[src/rtl/nibble_serial_alu_seq.sv]
// nibble_serial_alu_seq
// Sequences an N-nibble unsigned add/subtract through an external
// combinational 4-bit ALU, LSB nibble first, one nibble per clock.
// The carry or borrow between nibbles is held in an internal register.
//
// state | meaning
// ------+------------------------------------------------------------
// IDLE  | waiting for start; ALU operand drives are zero
// RUN   | one nibble per cycle through the ALU, result built up in place
// FIN   | done pulse; result/carry/zero held; start accepted back-to-back
module nibble_serial_alu_seq #(
    parameter int NIBBLES = 4
) (
    input  logic                   clk,
    input  logic                   reset,
    input  logic                   start,
    input  logic                   op,
    input  logic [4*NIBBLES-1:0]   a,
    input  logic [4*NIBBLES-1:0]   b,
    output logic [3:0]             alu_a,
    output logic [3:0]             alu_b,
    output logic                   alu_op,
    input  logic [3:0]             alu_out,
    input  logic                   alu_flag,
    output logic                   busy,
    output logic                   done,
    output logic [4*NIBBLES-1:0]   result,
    output logic                   carry,
    output logic                   zero
);

    localparam int W     = 4 * NIBBLES;
    localparam int IDX_W = (NIBBLES > 1) ? $clog2(NIBBLES) : 1;
    localparam logic [IDX_W-1:0] LAST_IDX = IDX_W'(NIBBLES - 1);

    typedef enum logic [1:0] {
        IDLE = 2'd0,
        RUN  = 2'd1,
        FIN  = 2'd2
    } state_t;

    state_t           state;
    logic [W-1:0]     a_lat;
    logic [W-1:0]     b_lat;
    logic             op_lat;
    logic [IDX_W-1:0] idx;
    logic             c;

    logic [3:0]       nib_next;
    logic             c_next;
    logic [W-1:0]     word_next;

    // ALU operand slices are only presented while running; otherwise zero
    always_comb begin
        alu_a  = 4'h0;
        alu_b  = 4'h0;
        alu_op = op_lat;
        if (state == RUN) begin
            alu_a = a_lat[{idx, 2'b00} +: 4];
            alu_b = b_lat[{idx, 2'b00} +: 4];
        end
    end

    // fold the ripple carry/borrow into the ALU result for the current nibble
    always_comb begin
        nib_next  = 4'h0;
        c_next    = 1'b0;
        word_next = result;
        if (op_lat) begin
            nib_next = alu_out - {3'b000, c};
            c_next   = alu_flag | (c & (alu_out == 4'h0));
        end else begin
            nib_next = alu_out + {3'b000, c};
            c_next   = alu_flag | (c & (alu_out == 4'hF));
        end
        word_next[{idx, 2'b00} +: 4] = nib_next;
    end

    // control FSM with registered handshake and result outputs
    always_ff @(posedge clk or posedge reset) begin
        if (reset) begin
            state  <= IDLE;
            a_lat  <= '0;
            b_lat  <= '0;
            op_lat <= 1'b0;
            idx    <= '0;
            c      <= 1'b0;
            busy   <= 1'b0;
            done   <= 1'b0;
            result <= '0;
            carry  <= 1'b0;
            zero   <= 1'b0;
        end else begin
            done <= 1'b0;
            case (state)
                IDLE, FIN: begin
                    if (start) begin
                        a_lat  <= a;
                        b_lat  <= b;
                        op_lat <= op;
                        idx    <= '0;
                        c      <= 1'b0;
                        result <= '0;
                        carry  <= 1'b0;
                        zero   <= 1'b0;
                        busy   <= 1'b1;
                        state  <= RUN;
                    end else begin
                        state <= IDLE;
                    end
                end
                RUN: begin
                    result <= word_next;
                    c      <= c_next;
                    if (idx == LAST_IDX) begin
                        idx   <= '0;
                        carry <= c_next;
                        zero  <= (word_next == '0);
                        busy  <= 1'b0;
                        done  <= 1'b1;
                        state <= FIN;
                    end else begin
                        idx <= idx + IDX_W'(1);
                    end
                end
                default: begin
                    state <= IDLE;
                    busy  <= 1'b0;
                end
            endcase
        end
    end

endmodule

[config.mk]
export PLATFORM = asap7
export DESIGN_NAME = nibble_serial_alu_seq
export DESIGN_NICKNAME = d
export VERILOG_FILES = /design/src/rtl/nibble_serial_alu_seq.sv
export SDC_FILE = /design/constraint.sdc
export NUM_CORES = 1
export LEC_CHECK = 0
export ABC_AREA = 1
export BUFFER_PORTS_ARGS = -buffer_cell BUFx2_ASAP7_75t_R
export CAP_MARGIN = 20
export CORE_ASPECT_RATIO = 0.8
export CORE_UTILIZATION = 55
export CORNER = WC
export CTS_BUF_LIST = BUFx8_ASAP7_75t_R BUFx16f_ASAP7_75t_R
export DETAILED_ROUTE_END_ITERATION = 6
export HOLD_SLACK_MARGIN = 12.0
export PLACE_DENSITY = 0.8
export SYNTH_ARGS = -nofsm -noshare
export SYNTH_HDL_FRONTEND = slang
export SYNTH_SLANG_ARGS = --single-unit
[constraint.sdc]
# times in ps, capacitances in fF
create_clock -name clk -period 565 [get_ports clk]
set_input_delay 56.5 -clock clk [delete_from_list [all_inputs] [get_ports clk]]
set_output_delay 56.5 -clock clk [all_outputs]
set_load 5 [all_outputs]
==> results of run 1 <==
==> stage by stage <==
stage	total power, mW	hold slack [ps]	worst slack, ps	instances	util
2_1_floorplan	0.447	80.1	48.7	395	-
6_report	0.579	28.6	46.5	528	0.685
3_5_place_dp	0.497	82.5	46.0	512	0.661
4_1_cts	0.579	28.3	43.9	528	0.685
5_1_grt	0.600	27.3	24.4	528	0.685
3_3_place_gp	0.493	85.0	70.6	512	0.661
==> registers in the layout (all words and copies together) (netlist names) <==
| name | count |
|---|---|
| done | 1 |
| zero | 1 |
| alu_op | 1 |
| carry | 1 |
| c | 1 |
| state | 2 |
| idx | 2 |
| result | 16 |
| b_lat | 16 |
| busy | 1 |
| a_lat | 16 |
==> per-layer routing <==
metal	routed length (um)	up-vias	track usage
M5	45	0	0.0349
M7	0	-	0
M2	342	1869	0.224
M1	-	1295	-
M4	117	57	0.0319
M3	459	278	0.196
M6	0	0	0
==> worst reg2reg max path, stage by stage (launching register included) <==
cell and delay (ps):
DFFASRHQNx1 103, NOR2x1 42, INVx1 28, FAx1 84
INVx1 51, NOR2x1 30, AO21x1 45, NAND2x1 23
NOR2x1 21, NAND3x1 23, NOR2x1 21, NAND2x1 24
OAI21x1 15
==> area by class of cell <==
type,count,area [um2]
tie cells,58,2.54
clock buffers,9,1.57
clock inverters,7,0.452
inverters,70,3.25
well taps,60,1.75
fillers,468,26.0
flip-flops and latches,58,22.0
multi-input cells,188,19.4
repair buffers,78,5.69
==> worst max path at each step <==
stage,slack (ps),to
after floorplan,49,zero
after global placement,71,zero
after CTS,44,zero
after global routing,24,zero
final,47,zero
after detailed placement,46,zero
==> placed cells by master (no fill, tap or decap), types with 2 or more instances in the layout <==
cell type / instances
BUFx2: 78
INVx1: 67
DFFASRHQNx1: 58
TIEHIx1: 58
AO21x1: 40
AND3x1: 34
AO22x1: 20
NOR2x1: 18
NAND2x1: 15
AOI21x1: 9
OA21x2: 9
BUFx8: 9
AND2x2: 8
OAI21x1: 8
AO32x1: 6
OAI22x1: 5
INVx2: 4
XOR2x2: 3
NAND3x1: 3
INVx3: 3
INVx5: 2
NOR2x2: 2
==> cell families (layout without fill, tap and decap cells) <==
logic type                 Yosys count  in the layout  share of synthesized area
AOI/OAI and AO/OA                   99             99                      0.232
xor gates and xnor gates             4              4                     0.0139
adders and majority gates            1              1                    0.00441
buffers and inverters               91            164                      0.104
DFF                                 58             58                      0.475
other                                1             58                   0.000946
and+or+nand+nor                     84             84                      0.170
==> where the power goes <==
group	internal [mW]	total [mW]	leakage, nW	switching (mW)
Sequential	0.154	0.174	130	0.0205
Combinational	0.126	0.323	336	0.196
Clock	0.0454	0.0823	35.7	0.0370
Total	0.325	0.579	502	0.254
==> results.md, run 1 <==
* Status: complete, no violations
* Wirelength, routed at between 900 and 1000 um
* Post-synth top area share at 0.475
* Vias/cell at 6.63
* DIE AREA at 125 um2
* Asr flop ratio synth at 1.00
* Fin crit period at 518 ps
* Startpoint Class: flip-flop
* Total number of yosys warnings at 1
* Worst reg2reg path depth at 12
* Cell taking the most area after synthesis: DFFASRHQNx1
* Post-CTS setup buffers at 0
* Avg WL per Cell at 1.83 um
* Most frequent cells after synthesis: INVx1 (67), DFFASRHQNx1 (58), AO21x1 (40)
* #FFs+latches synth at 58
* Number of failing hold endpoints at the final stage at 0
* Post-Syn Area per Cell at 0.137 um2
* Pleak at approximately 500 nW
* CTS buffer count at 9
* Critical path depth at 12
* Clock latency on the worst-skew pair at 73 ps
* Worst hold stages at 3
* Drc violations at 0
* CP Cell Sequence: NOR2x1 > INVx1 > FAx1 > INVx1 > NOR2x1 > AO21x1 > NAND2x1 > NOR2x1 > NAND3x1 > NOR2x1 > NAND2x1 > OAI21x1
* First-pass GRT wire length at 1560 um
* # hold bufs at CTS at 0
* Critical path peak fanout at 3
* Actual slew at the worst max-slew pin at between 200 and 300 ps
* CTS H-tree lvls at 3
* RSZ-0062 raised after global routing: no
* HP Start: b[10]
* Vias in the first global route at 3303
* Area of placed instances at 54.6 um2
* Count leader, synth: INVx1
* Critical R2R Capture: zero
* CTS resizes at 0
* FF-to-FF Start: c
* Relative slew slack at 0.174
* Area Overhead vs Synth at 22.5%
* Reg2reg setup slack at approximately 47 ps
* Post-DP HPWL at 717 um
* Global route overflow at 0
* CP required at 630 ps
* CP peak stage delay at 103 ps
* Post-route cell area at 56.6 um2
* CTS tree: done
* CP max stage cell: DFFASRHQNx1
* Most common flop cell mapped by yosys: DFFASRHQNx1
* N_diodes at 0
* DRT antenna net count at 0
* Max VDD drop at 0.00392 V
* Buf+Inv Stages, Crit Path at 2
* PD cells at 10200 mW/mm2
* Cell variety after synth at 30
* Maxcap violations at 0
* Setup crit end kind: flip-flop
* CTS clk-pin slew, worst paths at ~23 ps
* Maximum operating frequency at just under 2000 MHz
* Register area share after synthesis at 0.475
* Worst path top cell family by delay: simple AND/OR/NAND/NOR gates
* Core region area at 82.7 um2
* Crit path top cell by count: NOR2x1
* WHS Endpoint: b_lat[10]
* Ranking of synthesized cells by area: DFFASRHQNx1 (48%), AO21x1 (7.6%), AND3x1 (6.4%), INVx1 (6.3%), AO22x1 (5.7%)
* Nets at 505
* Initial Util at 0.559
* Num Clock Sinks at 58
* Vias post-DR at 3499
* Hold Path Class: in2reg
* Root Driver: BUFx8
* Die Wd at 12.3 um
* Final setup violation count at 0
* Worst Setup SP: c
* Detailed Route Iter0 Violations at 71
* Largest net degree at the start of global routing at slightly below 60
* Layout cell share with drive strength beyond 1 at 0.263
* Die height at 10.2 um
* Drt pass-1 iters at 3
* # port buffers at 69
* Arr. time, crit path at 583 ps
* Core Rows at 30
* RePlAce Congestion at 0.560
* Sum Neg Setup Slack at 0 ps
* Global router's overall resource usage at 0.0993
* Synthesized instance count at 338
* Tcrit/Tclk final at 0.918
* CP Class: reg2reg
* Io pins at 70
* Layout Skew at about 3.7 ps
* Clock Tree Buf Depth at 2
* Final Slew Violations at 0
* Syn Std Cell Area at ~46 um2
No activity file was read; power rests on OpenSTA's default activity.
==> run 2: changes to the inputs <==
Settings changed: REMOVE_ABC_BUFFERS from default to 1.
==> run 2 against run 1 <==
Against the previous run: count of clock-buffer cells in the layout up 2; design area increased by 0.31%; worst hold slack gained 0.85 ps; largest power group unchanged.
==> results.md, run 2 (same netlist as run 1, synthesis figures left out) <==
* Global router's overall resource usage at 0.0980 (-0.00126)
* Vias in the first global route at 3365 (+1.9%)
* Root Driver: BUFx8
* Switching pwr at 0.252 mW (-0.92%)
* First-pass GRT wire length at 1550 um (-0.58%)
* Maxcap violations at 0 (unchanged)
* CTS buffer count at 9 (unchanged)
* CTS H-tree lvls at 3 (unchanged)
* Startpoint Class: flip-flop
* Arr. time, crit path at 481 ps (-102 ps)
* Clock power share at 0.150 (+0.008)
* Seq pwr share at 0.299 (-0.002)
* Drt pass-1 iters at 4 (+1)
* Multi-input gate area at 19.4 um2 (unchanged)
* CP required at 508 ps (-121 ps)
* Switching share of power at 0.430 (-0.00848)
* Initial Util at 0.559 (unchanged)
* PD cells at 10300 mW/mm2 (+0.72%)
* Final setup violation count at 0 (unchanged)
* Core region area at 82.7 um2 (unchanged)
* Biggest regs: a_lat x16, b_lat x16, result x16
* Status: complete, no violations
* Critical path peak fanout at 10 (+7)
* Max VDD drop at 0.00364 V (-7.0%)
* Core Rows at 30 (unchanged)
* Global route overflow at 0 (unchanged)
* Wirelength, routed at 944 um (-2.1%)
* Dpl ws at 23.2 ps (-22.9 ps)
* Avg WL per Cell at 1.79 um (-2.1%)
* Final WS setup at 27.4 ps (-19.2 ps)
* Fin crit period at 538 ps (+19.2 ps)
* CTS clk-pin slew, worst paths at 20 ps (-3 ps)
* Maximum operating frequency at 1860 MHz (-3.6%)
* Combinational share of power at 0.551 (-0.006)
* RePlAce Congestion at 0.557 (-0.54%)
* Filler instances at 462 (-1.3%)
* Non-filler cells, final at 528 (unchanged)
* Pleak at 505 nW (+0.74%)
* Most frequent cells in the layout: BUFx2 (78), INVx1 (67), DFFASRHQNx1 (58), TIEHIx1 (58), AO21x1 (40)
* Largest net degree at the start of global routing at 59 (unchanged)
* # port buffers at 69 (unchanged)
* Area Overhead vs Synth at 22.9%
* Layout Skew at 3.51 ps (-0.182 ps)
* CP Class: reg2out
* Reg area at 22.0 um2 (unchanged)
* Vias/cell at 6.60 (-0.37%)
* Clock Tree Buf Depth at 2 (unchanged)
* RSZ-0062 raised after global routing: no
* Number of failing hold endpoints at the final stage at 0 (unchanged)
* Clock latency on the worst-skew pair at 73 ps (about the same)
* Detailed Route Iter0 Violations at 82 (+15%)
* N_diodes at 0 (unchanged)
* DRT antenna net count at 0 (unchanged)
* CTS tree: done
* Vias post-DR at 3486 (-0.37%)
* Actual slew at the worst max-slew pin at 260 ps (-4.01 ps)
* Tcrit/Tclk final at 0.952 (+0.0339)
* Die height at 10.2 um (unchanged)
* DIE AREA at 125 um2 (unchanged)
* Setup crit end kind: output port
* Commonest non-fill, non-tap cell in the layout: BUFx2
* Nets at 505 (unchanged)
* Post-DP HPWL at 684 um (-4.7%)
* Hold slack at 29.5 ps (+0.847 ps)
* Hold Path Class: in2reg
* Total Power at 0.585 mW (+1.0%)
* Relative slew slack at 0.187 (+0.0125)
* Die Wd at 12.3 um (unchanged)
* Final Slew Violations at 0 (unchanged)
* Placed Instances at 509 (-0.59%)
* P_int at 0.333 mW (+2.6%)
* # hold bufs at CTS at 0 (unchanged)
* Layout cell share with drive strength beyond 1 at 0.263 (unchanged)
* Drc violations at 0 (unchanged)
* Num Clock Sinks at 58 (unchanged)
* Io pins at 70 (unchanged)
* Sum Neg Setup Slack at 0 ps (unchanged)
[run 2: area by class of cell]
cell class,instances,share of cell area
tie,58,0.0446
multi-input combinational,188,0.342
tap,60,0.0308
timing repair buffer,78,0.100
sequential,58,0.387
clock inverter,5,0.00462
inverter,70,0.0575
clock buffer,11,0.0339
[run 2: power by group through the flow]
stage / Clock (mW) / Sequential, mW / Combinational [mW]
after global placement: 0 / 0.176 / 0.315
after detailed placement: 0 / 0.177 / 0.318
after global routing: 0.0920 / 0.177 / 0.339
final: 0.0876 / 0.175 / 0.323
after floorplan: 0 / 0.180 / 0.251
after CTS: 0.0885 / 0.176 / 0.319
[run 2: path summary, 6_finish.rpt]
check / from / to / slack (ps) / cells past startpoint
min reg2reg: result[6] / result[6] / 86 / 1
max in group asynchronous: reset / result[8] / 458 / 2
min in group asynchronous: reset / b_lat[10] / 50 / 2
max reg2reg: c / zero / 39 / 12
max: idx[1] / alu_a[2] / 27 / 6
min: a[8] / a_lat[8] / 29 / 3
[run 2: metrics by stage]
stage          instance area [um2]  utilization
3_3_place_gp                  54.4        0.658
6_report                      56.8        0.687
2_1_floorplan                 47.1            -
5_1_grt                       56.8        0.687
4_1_cts                       56.6        0.684
3_5_place_dp                  54.4        0.658
[run 2: repair_timing]
action | 4_1_cts | 5_1_grt
setup buffers | 0 | 3
gates resized for setup | 0 | 1
endpoints found under the setup margin | 0 | 9
[run 2: worst max-delay path: stages (launching register included)]
cell	delay, ps
DFFASRHQNx1	111
INVx1	33
NAND2x1	65
INVx2	60
AO22x1	56
OA21x2	37
BUFx2	42
[run 2: layer usage]
metal / global-route usage / up-vias / wire, um
M1: - / 1295 / -
M2: 0.216 / 1862 / 335
M3: 0.193 / 277 / 447
M4: 0.0348 / 52 / 113
M5: 0.0370 / 0 / 47
M6: 0 / 0 / 0
M7: 0 / - / 0
==> run 3: changes to the inputs <==
Settings changed: ABC_AREA 1 to 0, CTS_CLUSTER_SIZE from default to 40.
==> run 3 against run 2 <==
Against the previous run: clock power is 3.0% higher; combinational power hardly changed; flip-flop and latch count stayed put; power is 2.5% higher; clock skew is 0.10 ps higher; design area is 1.5% lower; count of clock-buffer cells in the layout stayed put.
==> results.md, run 3 <==
* Global router's overall resource usage at 0.0892 (-0.00882)
* Detailed Route Iter0 Violations at 88 (+7.3%)
* Post-Syn Area per Cell at 0.143 um2 (+4.4%)
* Total number of yosys warnings at 1 (unchanged)
* Crit path top cell by count: BUFx2
* CTS H-tree lvls at 3 (unchanged)
* N_diodes at 0 (unchanged)
* Final WS setup at 49.3 ps (+22.0 ps)
* Die height at 10.2 um (about the same)
* Post-synth top area share at 0.475 (about the same)
* Final setup violation count at 0 (unchanged)
* Biggest regs: a_lat x16, b_lat x16, result x16
* Clock Tree Buf Depth at 2 (unchanged)
* Total Power at 0.600 mW (+2.5%)
* #FFs+latches synth at 58 (unchanged)
* Sum Neg Setup Slack at 0 ps (unchanged)
* PD cells at 10700 mW/mm2 (+4.0%)
* Most common flop cell mapped by yosys: DFFASRHQNx1
* Reg2reg setup slack at 58 ps (+20 ps)
* Post-DP HPWL at 650 um (-4.9%)
* Critical path peak fanout at 17 (+7)
* Cell variety after synth at 32 (+6.7%)
* CP required at 508 ps (about the same)
* Post-CTS setup buffers at 0 (unchanged)
* Synthesized instance count at 324 (-4.1%)
* Worst Setup SP: state[0]
* Dpl ws at 61.6 ps (+38.5 ps)
* FF-to-FF Start: c
* Count leader, synth: DFFASRHQNx1
* Relative slew slack at 0.169 (-0.0175)
* Most frequent cells in the layout: BUFx2 (77), DFFASRHQNx1 (58), TIEHIx1 (58)
* Setup crit end: alu_b[1]
* Nets at 480 (-5.0%)
* Setup crit end kind: output port
* Cell taking the most area after synthesis: DFFASRHQNx1
* Num Clock Sinks at 58 (unchanged)
* Drc violations at 0 (unchanged)
* DIE AREA at 125 um2 (about the same)
* CTS resizes at 0 (unchanged)
* # hold bufs at CTS at 0 (unchanged)
* Fin crit period at 516 ps (-22.0 ps)
* Most frequent cells after synthesis: DFFASRHQNx1 (58), INVx1 (45), OA21x2 (45)
* First-pass GRT wire length at 1420 um (-8.6%)
* Worst reg2reg path depth at 8 (-4)
* Commonest non-fill, non-tap cell in the layout: BUFx2
* Avg WL per Cell at 1.75 um (-2.1%)
* Register area share after synthesis at 0.475 (about the same)
* Tcrit/Tclk final at 0.913 (-0.0389)
* Critical R2R Capture: zero
* Maxcap violations at 0 (unchanged)
* Arr. time, crit path at 459 ps (-22 ps)
* CP peak stage delay at 115 ps (+4 ps)
* Wirelength, routed at 880 um (-6.8%)
* Ranking of synthesized cells by area: DFFASRHQNx1 (48%), OA21x2 (9.9%), NAND2x1 (7.0%), AO32x1 (4.8%), BUFx2 (4.3%)
* Vias/cell at 6.69 (+1.4%)
* Area Overhead vs Synth at 21.0%
* CP Class: reg2out
* Vias in the first global route at 3198 (-5.0%)
* Core Rows at 30 (unchanged)
* Die Wd at 12.3 um (about the same)
* Initial Util at 0.560 (about the same)
* Max VDD drop at 0.00381 V (+4.5%)
* Number of failing hold endpoints at the final stage at 0 (unchanged)
* Hold slack at 16.3 ps (-13.2 ps)
* Status: complete, no violations
* Hold Path Class: in2reg
* # port buffers at 69 (unchanged)
* Syn Std Cell Area at 46.3 um2 (about the same)
* CTS clk-pin slew, worst paths at 21 ps (about the same)
* Maximum operating frequency at 1940 MHz (+4.3%)
* Layout Utilization at 0.677 (-0.0101)
* Vias post-DR at 3366 (-3.4%)
* Clock latency on the worst-skew pair at 73 ps (about the same)
* Root Driver: BUFx8
* CP max stage cell: DFFASRHQNx1
* Drt pass-1 iters at 4 (unchanged)
* Io pins at 70 (unchanged)
* Startpoint Class: flip-flop
* DRT antenna net count at 0 (unchanged)
* Actual slew at the worst max-slew pin at 266 ps (+5.59 ps)
* Pleak at 516 nW (+2.2%)
* CP Cell Sequence: INVx1 > AND2x2 > BUFx2 > OA21x2 > BUFx2
* Global route overflow at 0 (unchanged)
* Layout Skew at 3.61 ps (+0.105 ps)
* Largest net degree at the start of global routing at 59 (unchanged)
* RSZ-0062 raised after global routing: no
* Final Slew Violations at 0 (unchanged)
* Asr flop ratio synth at 1.00 (unchanged)
* Core region area at 82.7 um2 (unchanged)
* CTS buffer count at 9 (unchanged)
* RePlAce Congestion at 0.585 (+5.1%)
* Layout cell share with drive strength beyond 1 at 0.433 (+0.171)
* CTS tree: done
[run 3: kinds of logic after synthesis]
kind of cell	after synthesis	share of synthesized area
compound gates	105	0.251
fa+ha+maj	1	0.00441
xor+xnor	6	0.0208
buf+inv	77	0.0983
flops	58	0.475
other cells	1	0.000945
simple gates	76	0.149
[run 3: stage by stage]
stage               area [um2]  instances
floorplan                 46.2        349
global placement          53.7        487
detailed placement        53.7        487
CTS                       56.0        503
global route              56.0        503
finish                    56.0        503
[run 3: worst min path at each step]
| stage | startpoint | depth (start not counted) | to | slack [ps] |
|---|---|---|---|---|
| global route | a[3] | 2 | a_lat[3] | 14 |
| finish | a[3] | 2 | a_lat[3] | 16 |
| global placement | carry | 1 | carry | 83 |
| detailed placement | carry | 1 | carry | 83 |
| CTS | a[3] | 2 | a_lat[3] | 16 |
| floorplan | b[2] | 1 | b_lat[2] | 71 |
[run 3: layout make-up]
| type | count | area (um2) |
|---|---|---|
| Clock inverter | 5 | 0.335 |
| Inverter | 45 | 2.00 |
| Multi-Input combinational cell | 188 | 19.7 |
| Clock buffer | 11 | 1.92 |
| Timing Repair Buffer | 78 | 5.76 |
| Sequential cell | 58 | 22.0 |
| Tie cell | 58 | 2.54 |
| Fill cell | 458 | 26.7 |
| Tap cell | 60 | 1.75 |
[run 3: worst max-delay path, delay by kind of cell (launching register included)]
family / cells / cell delay, ps
AOI/OAI and AO/OA: 1 / 42
buffers and inverters: 3 / 154
and+or+nand+nor: 1 / 73
DFF: 1 / 115
[run 3: where the power goes]
group / internal [mW] / leakage [nW] / total, mW / switching [mW]
combinational: 0.149 / 335 / 0.320 / 0.171
clock: 0.0537 / 40.9 / 0.0902 / 0.0365
sequential: 0.155 / 141 / 0.189 / 0.0338
[run 3: metal layers]
metal / routed length, um / global-route usage / vias to the layer above / part of all wire
M3: 422 / 0.177 / 262 / 0.48
M7: 0 / 0 / - / 0
M4: 109 / 0.0326 / 48 / 0.12
M5: 43 / 0.0311 / 0 / 0.049
M2: 304 / 0.197 / 1810 / 0.35
M1: - / - / 1246 / -
M6: 0 / 0 / 0 / 0
